==> src/rtl/pipe_hazard_ctrl.sv <==
`default_nettype none
// ============================================================================
// Module      : pipe_hazard_ctrl
// Description : Central control for the 5-stage pipeline. Drives the enable
//               and synchronous-clear of every pipeline register, resolving
//               load-use stalls, taken-branch flushes and multi-cycle data
//               memory freezes (with timeout to a sticky error state). Also
//               keeps a saturating count of cycles in which the PC is held.
// Revision    : 1.0 - initial release
// ============================================================================
module pipe_hazard_ctrl #(
    parameter int REG_W       = 5,
    parameter int MEM_TIMEOUT = 16,
    parameter int CNT_W       = 16
) (
    input  logic             clk,
    input  logic             rst,
    input  logic             idex_memread,
    input  logic [REG_W-1:0] idex_rd,
    input  logic [REG_W-1:0] ifid_rs,
    input  logic [REG_W-1:0] ifid_rt,
    input  logic             ifid_uses_rt,
    input  logic             branch_taken,
    input  logic             mem_req,
    input  logic             mem_ready,
    output logic             pc_en,
    output logic             ifid_en,
    output logic             idex_en,
    output logic             exmem_en,
    output logic             memwb_en,
    output logic             ifid_rst,
    output logic             idex_rst,
    output logic             exmem_rst,
    output logic             memwb_rst,
    output logic             err,
    output logic [CNT_W-1:0] stall_count
);

    // Wide enough to hold MEM_TIMEOUT itself, the value that trips HALT.
    localparam int c_WAIT_W = $clog2(MEM_TIMEOUT + 1);

    localparam logic [c_WAIT_W-1:0] c_WAIT_ONE = c_WAIT_W'(1);
    localparam logic [c_WAIT_W-1:0] c_TIMEOUT  = c_WAIT_W'(MEM_TIMEOUT);
    localparam logic [CNT_W-1:0]    c_CNT_ONE  = CNT_W'(1);
    localparam logic [CNT_W-1:0]    c_CNT_MAX  = '1;

    localparam logic [1:0] c_ST_RUN      = 2'd0;
    localparam logic [1:0] c_ST_MEM_WAIT = 2'd1;
    localparam logic [1:0] c_ST_HALT     = 2'd2;

    logic [1:0]          state_q, state_d;
    logic [c_WAIT_W-1:0] wait_cnt_q, wait_cnt_d;
    logic [CNT_W-1:0]    stall_count_q, stall_count_d;

    logic                w_load_use;
    logic                w_freeze;
    logic [c_WAIT_W-1:0] w_wait_inc;

    // Hazard detection terms shared by the decode below.
    always_comb begin
        w_load_use = idex_memread && (idex_rd != '0) &&
                     ((idex_rd == ifid_rs) || (ifid_uses_rt && (idex_rd == ifid_rt)));
        // In RUN only a real access can stall; once waiting, readiness alone decides.
        w_freeze   = (state_q == c_ST_RUN)      ? (mem_req && !mem_ready) :
                     (state_q == c_ST_MEM_WAIT) ? !mem_ready : 1'b0;
        w_wait_inc = wait_cnt_q + c_WAIT_ONE;
    end

    // Output decode and next-state logic; rst overrides everything.
    always_comb begin
        pc_en      = 1'b1;
        ifid_en    = 1'b1;
        idex_en    = 1'b1;
        exmem_en   = 1'b1;
        memwb_en   = 1'b1;
        ifid_rst   = 1'b0;
        idex_rst   = 1'b0;
        exmem_rst  = 1'b0;
        memwb_rst  = 1'b0;
        err        = 1'b0;
        state_d    = state_q;
        wait_cnt_d = wait_cnt_q;

        if (rst) begin
            pc_en      = 1'b0;
            ifid_en    = 1'b0;
            idex_en    = 1'b0;
            exmem_en   = 1'b0;
            memwb_en   = 1'b0;
            ifid_rst   = 1'b1;
            idex_rst   = 1'b1;
            exmem_rst  = 1'b1;
            memwb_rst  = 1'b1;
            state_d    = c_ST_RUN;
            wait_cnt_d = '0;
        end else begin
            case (state_q)
                c_ST_RUN, c_ST_MEM_WAIT: begin
                    if (w_freeze) begin
                        // Hold everything up to MEM; let WB drain with a bubble.
                        pc_en     = 1'b0;
                        ifid_en   = 1'b0;
                        idex_en   = 1'b0;
                        exmem_en  = 1'b0;
                        memwb_rst = 1'b1;
                        if (state_q == c_ST_RUN) begin
                            state_d    = c_ST_MEM_WAIT;
                            wait_cnt_d = c_WAIT_ONE;
                        end else begin
                            wait_cnt_d = w_wait_inc;
                            if (w_wait_inc == c_TIMEOUT) begin
                                state_d = c_ST_HALT;
                            end
                        end
                    end else begin
                        // A held branch is applied here, in the cycle the pipe moves.
                        if (branch_taken) begin
                            ifid_rst = 1'b1;
                            idex_rst = 1'b1;
                        end else if (w_load_use) begin
                            pc_en    = 1'b0;
                            ifid_en  = 1'b0;
                            idex_rst = 1'b1;
                        end
                        state_d    = c_ST_RUN;
                        wait_cnt_d = '0;
                    end
                end
                c_ST_HALT: begin
                    pc_en    = 1'b0;
                    ifid_en  = 1'b0;
                    idex_en  = 1'b0;
                    exmem_en = 1'b0;
                    memwb_en = 1'b0;
                    err      = 1'b1;
                end
                default: begin
                    // Unreachable encoding: hold the pipe and recover to RUN.
                    pc_en      = 1'b0;
                    ifid_en    = 1'b0;
                    idex_en    = 1'b0;
                    exmem_en   = 1'b0;
                    memwb_en   = 1'b0;
                    state_d    = c_ST_RUN;
                    wait_cnt_d = '0;
                end
            endcase
        end
    end

    // Saturating count of cycles with the PC held, excluding HALT.
    always_comb begin
        stall_count_d = stall_count_q;
        if (!pc_en && (state_q != c_ST_HALT) && (stall_count_q != c_CNT_MAX)) begin
            stall_count_d = stall_count_q + c_CNT_ONE;
        end
    end

    // State, wait counter and performance counter registers.
    always_ff @(posedge clk) begin
        if (rst) begin
            state_q       <= c_ST_RUN;
            wait_cnt_q    <= '0;
            stall_count_q <= '0;
        end else begin
            state_q       <= state_d;
            wait_cnt_q    <= wait_cnt_d;
            stall_count_q <= stall_count_d;
        end
    end

    assign stall_count = stall_count_q;

endmodule
`default_nettype wire
==> config.mk <==
export PLATFORM = asap7
export DESIGN_NAME = pipe_hazard_ctrl
export DESIGN_NICKNAME = d
export VERILOG_FILES = /design/src/rtl/pipe_hazard_ctrl.sv
export SDC_FILE = /design/constraint.sdc
export NUM_CORES = 1
export LEC_CHECK = 0
export ABC_AREA = 1
export BUFFER_PORTS_ARGS = -buffer_cell BUFx3_ASAP7_75t_R
export CAP_MARGIN = 10
export CORE_MARGIN = 2.5
export CORE_UTILIZATION = 55
export CORNER = WC
export CTS_CLUSTER_DIAMETER = 8
export CTS_CLUSTER_SIZE = 14
export DETAILED_ROUTE_END_ITERATION = 8
export GPL_ROUTABILITY_DRIVEN = 0
export HOLD_SLACK_MARGIN = 3.0
export MAX_ROUTING_LAYER = M5
export PLACE_DENSITY = 0.82
export SETUP_SLACK_MARGIN = 30.0
export SYNTH_ARGS = -nofsm -noshare
export SYNTH_HDL_FRONTEND = slang
export SYNTH_SLANG_ARGS = --single-unit
export TNS_END_PERCENT = 5
==> constraint.sdc <==
# times in ps, capacitances in fF
create_clock -name clk -period 560 [get_ports clk]
set_clock_uncertainty 5 [all_clocks]
set_input_delay 112 -clock clk [delete_from_list [all_inputs] [get_ports clk]]
set_output_delay 112 -clock clk [all_outputs]
set_load 1 [all_outputs]
==> results of run 1 <==
through the flow:
step	instances	hold slack, ps
6_report	328	61.9
3_5_place_dp	315	79.6
5_1_grt	328	58.7
3_3_place_gp	315	78.2
2_1_floorplan	226	76.5
4_1_cts	324	62.2
layer usage:
metal	vias up	GRT usage, %	part of all wire [%]
M3	93	8.31	44
M6	0	-	0
M7	-	-	0
M1	803	-	-
M4	20	4.14	17
M2	961	8.83	37
M5	0	1.08	2.7
worst max-delay path: cells and delay by family, from the launching register on:
kind	cells	cell delay [ps]
buffers and inverters	2	46
and+or+nand+nor	2	70
AOI/OAI and AO/OA	3	106
DFF	1	99
registers in the layout (all words and copies together), names as in the netlist:
signal / count
stall_count: 16
state_q: 2
wait_cnt_q: 5
logic make-up (layout without fill, tap and decap cells):
kind of cell | count (synthesis) | in the layout | share of synthesized area, %
xor+xnor | 26 | 26 | 15.2
flops | 23 | 23 | 24.5
simple gates | 80 | 80 | 30.0
buf+inv | 48 | 100 | 10.4
compound gates | 49 | 49 | 19.9
worst paths after layout:
path / to / slack [ps] / start / depth (start not counted)
worst max register to register: stall_count[15] / 87 / state_q[1] / 11
worst min register to register: stall_count[15] / 78 / stall_count[15] / 1
worst min-delay path: state_q[0] / 62 / rst / 2
worst max-delay path: idex_rst / 47 / state_q[1] / 7
power by group through the flow:
stage	clock network, mW	logic (mW)	registers (mW)
after floorplan	0	0.0197	0.0430
after global placement	0	0.0266	0.0432
after detailed placement	0	0.0267	0.0432
after CTS	0.0229	0.0271	0.0416
after global routing	0.0240	0.0288	0.0417
final	0.0225	0.0272	0.0415
final cells by class:
cell class,count,share of cell area [%]
flip-flops and latches,23,20.2
clock buffers,4,1.27
multi-input cells,155,53.8
inverters,37,5.40
well taps,50,4.39
repair buffers,59,15.0
timing repair:
| item | CTS | global route |
|---|---|---|
| pin swaps | 1 | 3 |
| setup buffers | 5 | 4 |
| gates cloned | 0 | 0 |
| setup endpoints to repair | 3 | 3 |
placed cells by master (no fill, tap or decap), types with 2 or more instances in the layout:
cell type and n:
BUFx3_ASAP7_75t_R 47, NOR2x1_ASAP7_75t_R 36, INVx1_ASAP7_75t_R 27, DFFHQNx1_ASAP7_75t_R 23, OAI21x1_ASAP7_75t_R 19, AOI21x1_ASAP7_75t_R 18
NAND2x1_ASAP7_75t_R 18, XOR2x2_ASAP7_75t_R 18, BUFx2_ASAP7_75t_R 15, INVx2_ASAP7_75t_R 8, XNOR2x2_ASAP7_75t_R 8, AO21x1_ASAP7_75t_R 8
AND3x1_ASAP7_75t_R 7, NAND3x1_ASAP7_75t_R 5, AND2x2_ASAP7_75t_R 3, OR3x1_ASAP7_75t_R 3, INVx3_ASAP7_75t_R 2, AO32x1_ASAP7_75t_R 2
NOR3x2_ASAP7_75t_R 2
==> metrics.log, run 1 <==
[metrics] run status: completed
[metrics] Clk Latency, worst-skew pair: 74 ps
[metrics] global route overflow: 0
[metrics] cell with the most instances after synthesis: NOR2x1_ASAP7_75t_R
[metrics] setup repair after global routing missed its margin: true
[metrics] Worst EP required: 443 ps
[metrics] number of buffers between clock root and the deepest sink: 2
[metrics] most used flip-flop cell after synthesis: DFFHQNx1_ASAP7_75t_R
[metrics] Crit Path Category: flip-flop to output port
[metrics] total net switching power: 0.0273 mW
[metrics] cell types with the highest counts after synthesis: 36 x NOR2x1_ASAP7_75t_R, 27 x INVx1_ASAP7_75t_R, 23 x DFFHQNx1_ASAP7_75t_R
[metrics] ordered cell list for the critical path: INVx2, OR2x2, AOI21x1, NOR2x1, AO21x1, AO21x1, BUFx3
[metrics] maximum level of the CTS H-tree: 1
[metrics] switch share: 29.9%
[metrics] detailed-routed wire length on M4: 87 um
[metrics] sort of element at the end of the critical path: output port
[metrics] area used by sequential logic in the layout: 6.71 um2
[metrics] final hold violation count: 0
[metrics] routed length on M3: 227 um
[metrics] overall die area: 145 um2
[metrics] critical path data arrival time: 396 ps
[metrics] Clk pin slew, worst setup/hold paths: 65 ps
[metrics] Async SR Flop Fraction: 0%
[metrics] max incr delay on CP: 99 ps
[metrics] total of fill cells in the finished design: 260
[metrics] cts-stage hold buffer count: 0
[metrics] TritonCTS clock tree: built
[metrics] largest net degree at the start of global routing: 16
[metrics] number of optimization iterations in the first detailed-route pass: 2
[metrics] Leak Pwr: 409 nW
[metrics] number of clock sinks: 23
[metrics] number of warnings issued by yosys: 1
[metrics] final-stage net count: 301
[metrics] sum of routed wire segments on M2: 190 um
[metrics] total number of vias: 1877
[metrics] mean routed wirelength per cell: 1.59 um
[metrics] placement-stage worst setup slack: 59.8 ps
[metrics] number of storage elements in the synthesis netlist: 23
[metrics] highest-delay cell along the critical path: DFFHQNx1_ASAP7_75t_R
[metrics] final sum of negative setup slack: 0 ps
[metrics] sum of internal, switching and leakage power: 0.0913 mW
[metrics] multi-input gate area in the final layout: 17.9 um2
[metrics] shortest clock period the worst path allows after layout: 513 ps
[metrics] highest fanout seen on the critical path: 3
[metrics] cell type with the highest aggregate area in the netlist: DFFHQNx1_ASAP7_75t_R
[metrics] Int Pwr: 0.0636 mW
[metrics] vertical die dimension: 12.1 um
[metrics] number of maximum-capacitance constraint violations: 0
[metrics] Iteration-0 DRC Markers: 34
[metrics] portion of total power attributed to the clock network: 24.7%
[metrics] Top cell by count, worst path: AO21x1_ASAP7_75t_R
[metrics] total number of placement rows: 25
[metrics] final standard cell utilization of the core: 70.1%
[metrics] final wirelength: 520 um
[metrics] Non-Filler Cell Area, Final: 33.2 um2
[metrics] period utilization: 91.5%
[metrics] clock root cell: BUFx2_ASAP7_75t_R
[metrics] antenna diode count: 0
[metrics] fraction of power consumed by sequential logic: 45.5%
[metrics] Horiz. Die Dim: 12.1 um
[metrics] share of the synthesized area in the top cell type: 24.5%
[metrics] count of port buffers added during placement: 47
[metrics] maximum clock frequency: 1.95 GHz
[metrics] number of gates given a new drive strength after cts: 0
[metrics] number of top-level pins: 48
[metrics] leading cell types by total area after synthesis: DFFHQNx1_ASAP7_75t_R 24%, NOR2x1_ASAP7_75t_R 11%, XOR2x2_ASAP7_75t_R 11%
[metrics] library cells used by synthesis: 28
[metrics] starting density of the core: 57.9%
[metrics] combinational share of power: 29.8%
[metrics] worst min-delay path class: input port to flip-flop
[metrics] Residual DRC: 0
[metrics] final setup fails: 0
[metrics] total power density per cell area: 2750 nW/um2
[metrics] TritonCTS Buffers: 3
[metrics] per-cell via count in the routed design: 5.72
[metrics] startpoint types: flip-flop
[metrics] via count of the first global-routing pass: 1916
[metrics] fraction of layout cells with a size suffix above 1: 39.9%
[metrics] core region area: 47.4 um2
[metrics] worst vdd ir: 0.835 mV
[metrics] slew of the pin with the lowest slew margin: 126 ps
[metrics] synthesized netlist net count: 248
[metrics] post-synthesis instance total: 226
[metrics] global-route total usage across every layer: 5.92%
[metrics] sequential area share after synthesis: 24.5%
[metrics] Mapped Avg Cell Area: 0.121 um2
[metrics] layout overhead on the synthesized area: 21.2%
[metrics] netlist area before placement: 27.4 um2
[metrics] Slew Viols, Final: 0
[metrics] DP HPWL: 444 um
[metrics] Cell Area, Placed: 32.1 um2
[metrics] wire length of the first global-routing pass: 885 um
[metrics] min setup slack post-route: 47.4 ps
[metrics] count of nets left with antenna violations after detail routing: 0
[metrics] worst-case headroom to the max-slew limit: 60.7%
Power figures use the tool's default switching activity.
==> run 2: changes to the inputs <==
Settings changed: CTS_BUF_LIST set to BUFx16f_ASAP7_75t_R.
==> run 2 against run 1 <==
  * Sequential power increased by 1%
  * Cell area about the same
  * Non-clock buffer count decreased by 8
  * Final cell count decreased by 2.4%
  * Core utilization about the same
  * First-iteration DRC count increased by 47%
  * Critical path depth unchanged
  * Power increased by 24%
  * Fmax increased by 2.2%
  * Count of clock-buffer cells in the layout decreased by 1
  * Critical path type unchanged
  * Largest cell class unchanged
==> metrics.log, run 2 (synthesized netlist as in run 1, its figures left out) <==
[metrics] antenna diode count: 0
[metrics] setup repair after global routing missed its margin: false
[metrics] Clk Latency, worst-skew pair: 51 ps
[metrics] number of buffers between clock root and the deepest sink: 2
[metrics] layout overhead on the synthesized area: 21.2%
[metrics] global route overflow: 0
[metrics] Int Pwr: 0.0828 mW
[metrics] maximum clock frequency: 1.99 GHz
[metrics] Slew Viols, Final: 0
[metrics] Non-Filler Cell Area, Final: 33.2 um2
[metrics] worst min-delay path class: flip-flop to flip-flop
[metrics] Leak Pwr: 414 nW
[metrics] Cell Area, Placed: 32.1 um2
[metrics] commonest cells after routing, fill and taps aside: 47 x BUFx3_ASAP7_75t_R, 36 x NOR2x1_ASAP7_75t_R, 27 x INVx1_ASAP7_75t_R
[metrics] count of nets left with antenna violations after detail routing: 0
[metrics] total number of placement rows: 25
[metrics] critical path data arrival time: 385 ps
[metrics] fraction of layout cells with a size suffix above 1: 38.1%
[metrics] area used by sequential logic in the layout: 6.71 um2
[metrics] worst-case headroom to the max-slew limit: 60.5%
[metrics] total net switching power: 0.0296 mW
[metrics] Residual DRC: 0
[metrics] final-stage net count: 293
[metrics] number of flip-flops under the largest register name: 16
[metrics] total number of vias: 1821
[metrics] multi-input gate area in the final layout: 17.9 um2
[metrics] number of clock sinks: 23
[metrics] number of maximum-capacitance constraint violations: 0
[metrics] sort of element at the end of the critical path: output port
[metrics] final setup fails: 0
[metrics] number of top-level pins: 48
[metrics] DP HPWL: 444 um
[metrics] final wirelength: 516 um
[metrics] maximum level of the CTS H-tree: 1
[metrics] number of gates given a new drive strength after cts: 0
[metrics] final sum of negative setup slack: 0 ps
[metrics] final hold violation count: 0
[metrics] clock root cell: BUFx16f_ASAP7_75t_R
[metrics] per-cell via count in the routed design: 5.69
[metrics] shortest clock period the worst path allows after layout: 502 ps
[metrics] combinational share of power: 23.6%
[metrics] switch share: 26.2%
[metrics] vertical die dimension: 12.1 um
[metrics] number of optimization iterations in the first detailed-route pass: 2
[metrics] Worst EP required: 443 ps
[metrics] period utilization: 89.6%
[metrics] largest net degree at the start of global routing: 16
[metrics] core region area: 47.4 um2
[metrics] total power density per cell area: 3390 nW/um2
[metrics] fraction of power consumed by sequential logic: 37.4%
[metrics] Global Route M2 Usage: 8.95%
[metrics] starting density of the core: 57.9%
[metrics] via count of the first global-routing pass: 1893
[metrics] slew of the pin with the lowest slew margin: 126 ps
[metrics] highest fanout seen on the critical path: 4
[metrics] TritonCTS Buffers: 3
[metrics] global-route total usage across every layer: 5.88%
[metrics] M3 Resource Use GR: 8.21%
[metrics] cts-stage hold buffer count: 0
[metrics] count of port buffers added during placement: 47
[metrics] Iteration-0 DRC Markers: 50
[metrics] startpoint types: flip-flop
[metrics] most utilized layer in the global route result: M2
[metrics] TritonCTS clock tree: built
[metrics] worst vdd ir: 1.32 mV
[metrics] overall die area: 145 um2
[metrics] run status: completed
[metrics] Clk pin slew, worst setup/hold paths: 16 ps
[metrics] mean routed wirelength per cell: 1.61 um
[metrics] Horiz. Die Dim: 12.1 um
[metrics] portion of total power attributed to the clock network: 39.1%
[metrics] wire length of the first global-routing pass: 878 um
[metrics] Crit Path Category: flip-flop to output port
[metrics] most common library cell in the layout ignoring fill and taps: BUFx3_ASAP7_75t_R
[metrics] M4 usage: 4.11%
[metrics] total of fill cells in the finished design: 256
-- run 2: layout make-up --
| class | instances | area share (%) |
|---|---|---|
| clock buffers | 3 | 2.89 |
| multi-input cells | 155 | 53.7 |
| well taps | 50 | 4.39 |
| inverters | 37 | 5.39 |
| clock inverters | 1 | 0.175 |
| repair buffers | 51 | 13.2 |
| flip-flops and latches | 23 | 20.2 |
-- run 2: stage by stage --
stage                     setup slack [ps]  util, %  hold slack (ps)  std cells  total power [mW]
after global routing                  39.5     70.2             82.1        320             0.116
final                                 58.2     70.2             79.1        320             0.113
after detailed placement              59.8     67.8             79.6        315            0.0699
after global placement                61.6     67.8             78.2        315            0.0697
after floorplan                       94.4        -             76.5        226            0.0627
after CTS                             54.6     70.2             79.7        320             0.113
-- run 2: metal layers --
layer  routed length, um  vias to the layer above
M1                     -                      787
M2                   193                      931
M3                   223                       84
M4                    85                       19
M5                    13                        0
M6                     0                        0
M7                     0                        -
-- run 2: power groups by stage --
| stage | combinational (mW) | clock [mW] | sequential [mW] |
|---|---|---|---|
| final | 0.0266 | 0.0441 | 0.0421 |
| after global routing | 0.0281 | 0.0454 | 0.0423 |
| after CTS | 0.0269 | 0.0442 | 0.0422 |
| after detailed placement | 0.0267 | 0 | 0.0432 |
| after global placement | 0.0266 | 0 | 0.0432 |
| after floorplan | 0.0197 | 0 | 0.0430 |
-- run 2: path summary, 6_finish.rpt --
| check | depth (start not counted) | to | from | slack [ps] |
|---|---|---|---|---|
| worst max-delay path | 7 | idex_rst | state_q[1] | 58 |
| worst min-delay path | 1 | stall_count[15] | stall_count[15] | 79 |
| worst max register to register | 11 | stall_count[4] | state_q[1] | 67 |
| worst min register to register | 1 | stall_count[15] | stall_count[15] | 79 |
-- run 2: worst max-delay path, stage by stage, from the launching register on --
cell                  delay, ps
DFFHQNx1_ASAP7_75t_R         87
INVx2_ASAP7_75t_R            27
OR2x2_ASAP7_75t_R            48
AOI21x1_ASAP7_75t_R          36
NOR2x1_ASAP7_75t_R           28
AO21x1_ASAP7_75t_R           42
AO21x1_ASAP7_75t_R           36
BUFx3_ASAP7_75t_R            29
-- run 2: repair_timing --
item | CTS | global route
setup buffers | 1 | 0
endpoints found under the setup margin | 2 | 0
endpoints found under the hold margin | 0 | 0
==> run 3: changes to the inputs <==
--- a/config.mk
+++ b/config.mk
@@ -18,5 +18,4 @@
 export GPL_ROUTABILITY_DRIVEN = 0
 export HOLD_SLACK_MARGIN = 3.0
-export MAX_ROUTING_LAYER = M5
 export PLACE_DENSITY = 0.82
 export SETUP_SLACK_MARGIN = 30.0
==> constraint.sdc (replaced) <==
# times in ps, capacitances in fF
create_clock -name clk -period 560 [get_ports clk]
set_clock_uncertainty 5 [all_clocks]
set_input_delay 84 -clock clk [delete_from_list [all_inputs] [get_ports clk]]
set_output_delay 84 -clock clk [all_outputs]
set_load 1 [all_outputs]
==> run 3 against run 2 <==
  * Final cell count is 0.31% lower
  * Sequential cell count stayed put
  * Global-route usage is 1.4 points lower
  * Worst hold slack worse by 8.0 ps
  * Clock power hardly changed
  * Critical endpoint is now ifid_en
  * Largest power group unchanged
==> metrics.log, run 3 (synthesized netlist as in run 1, its figures left out) <==
[metrics] Clk pin slew, worst setup/hold paths: 17 ps
[metrics] total net switching power: 0.0294 mW
[metrics] Iteration-0 DRC Markers: 44
[metrics] vertical die dimension: 12.1 um
[metrics] M4 usage: 4.08%
[metrics] Leak Pwr: 413 nW
[metrics] final hold violation count: 0
[metrics] largest net degree at the start of global routing: 16
[metrics] min setup slack post-route: 56.7 ps
[metrics] cts-stage hold buffer count: 0
[metrics] total power density per cell area: 3390 nW/um2
[metrics] sum of internal, switching and leakage power: 0.113 mW
[metrics] antenna diode count: 0
[metrics] Int Pwr: 0.0827 mW
[metrics] combinational share of power: 23.5%
[metrics] routed length on M3: 227 um
[metrics] number of maximum-capacitance constraint violations: 0
[metrics] starting density of the core: 57.9%
[metrics] clock root cell: BUFx16f_ASAP7_75t_R
[metrics] most utilized layer in the global route result: M2
[metrics] highest fanout seen on the critical path: 6
[metrics] placement-stage worst setup slack: 84.8 ps
[metrics] Worst EP required: 471 ps
[metrics] global-route total usage across every layer: 4.50%
[metrics] critical path data arrival time: 414 ps
[metrics] core region area: 47.4 um2
[metrics] Top cell by count, worst path: INVx2_ASAP7_75t_R
[metrics] number of optimization iterations in the first detailed-route pass: 2
[metrics] via count of the first global-routing pass: 1806
[metrics] maximum level of the CTS H-tree: 1
[metrics] overall die area: 145 um2
[metrics] Horiz. Die Dim: 12.1 um
[metrics] mean routed wirelength per cell: 1.63 um
[metrics] Cell Count, Final, Fillers Out: 319
[metrics] final setup fails: 0
[metrics] sort of element at the end of the critical path: output port
[metrics] layout overhead on the synthesized area: 20.9%
[metrics] final-stage net count: 292
[metrics] Clk Latency, worst-skew pair: 52 ps
[metrics] Residual DRC: 0
[metrics] number of buffers between clock root and the deepest sink: 2
[metrics] number of setup buffers added after CTS: 0
[metrics] M3 Resource Use GR: 8.15%
[metrics] shortest clock period the worst path allows after layout: 503 ps
[metrics] fraction of layout cells with a size suffix above 1: 37.9%
[metrics] worst vdd ir: 1.54 mV
[metrics] switch share: 26.1%
[metrics] final standard cell utilization of the core: 70.0%
[metrics] setup repair after global routing missed its margin: false
[metrics] wire length of the first global-routing pass: 872 um
[metrics] TritonCTS clock tree: built
[metrics] detailed-routed wire length on M4: 88 um
[metrics] number of gates given a new drive strength after cts: 0
[metrics] most common library cell in the layout ignoring fill and taps: BUFx3_ASAP7_75t_R
[metrics] total number of placement rows: 25
[metrics] count of port buffers added during placement: 47
[metrics] gate family responsible for the most delay along the worst path: buffers and inverters
[metrics] fraction of power consumed by sequential logic: 37.4%
[metrics] final wirelength: 521 um
[metrics] worst-case headroom to the max-slew limit: 58.5%
[metrics] final sum of negative setup slack: 0 ps
[metrics] sum of routed wire segments on M2: 193 um
[metrics] DP HPWL: 446 um
[metrics] highest-delay cell along the critical path: DFFHQNx1_ASAP7_75t_R
[metrics] worst min-delay path class: input port to flip-flop
[metrics] total number of vias: 1844
[metrics] run status: completed
[metrics] startpoint types: flip-flop
[metrics] TritonCTS Buffers: 3
[metrics] slew of the pin with the lowest slew margin: 133 ps
[metrics] period utilization: 89.9%
[metrics] commonest cells after routing, fill and taps aside: 47 x BUFx3_ASAP7_75t_R, 36 x NOR2x1_ASAP7_75t_R, 27 x INVx1_ASAP7_75t_R
[metrics] max incr delay on CP: 89 ps
[metrics] total buffers and inverters traversed by the critical path: 4
[metrics] number of top-level pins: 48
[metrics] portion of total power attributed to the clock network: 39.1%
[metrics] per-cell via count in the routed design: 5.78
[metrics] Slew Viols, Final: 0
[metrics] number of clock sinks: 23
[metrics] Global Route M2 Usage: 8.90%
[metrics] # placed instances: 315
[metrics] ordered cell list for the critical path: INVx2, OR2x2, AOI21x1, INVx2, AND2x4, INVx2, AOI21x1, BUFx3
[metrics] maximum clock frequency: 1.99 GHz
[metrics] count of nets left with antenna violations after detail routing: 0
[metrics] Crit Path Category: flip-flop to output port
[metrics] number of flip-flops under the largest register name: 16
[metrics] global route overflow: 0
-- run 3: cell types whose count changed in the layout (fill, tap and decap cells not counted) --
cell / before / now
BUFx2_ASAP7_75t_R: 4 / 3
-- run 3: layer usage --
metal  vias to the layer above  share of wire [%]
M1                         785                  -
M2                         945                 37
M3                          94                 44
M4                          20                 17
M5                           0                2.3
M6                           0                  0
M7                           -                  0
-- run 3: power by group through the flow --
stage / combinational [mW] / clock (mW) / sequential (mW)
finish: 0.0265 / 0.0440 / 0.0421
floorplan: 0.0197 / 0 / 0.0430
global placement: 0.0266 / 0 / 0.0431
global route: 0.0280 / 0.0456 / 0.0422
CTS: 0.0268 / 0.0443 / 0.0422
detailed placement: 0.0267 / 0 / 0.0432
-- run 3: through the flow --
stage          hold WS [ps]  cell area [um2]
2_1_floorplan          76.5             27.4
3_3_place_gp           78.5             32.1
3_5_place_dp           79.9             32.1
4_1_cts                70.8             33.2
5_1_grt                74.7             33.2
6_report               71.1             33.2
-- run 3: area by class of cell --
type / count / area [um2]
clock buffers: 3 / 0.962
clock inverters: 1 / 0.0583
fillers: 271 / 14.2
inverters: 37 / 1.79
multi-input cells: 155 / 17.9
flip-flops and latches: 23 / 6.71
well taps: 50 / 1.46
repair buffers: 50 / 4.33
-- run 3: worst paths after layout --
check / start / end / slack (ps) / cells past startpoint
max: state_q[1] / ifid_en / 57 / 8
min: rst / state_q[0] / 71 / 2
max reg2reg: state_q[1] / stall_count[12] / 89 / 10
min reg2reg: stall_count[15] / stall_count[15] / 80 / 1
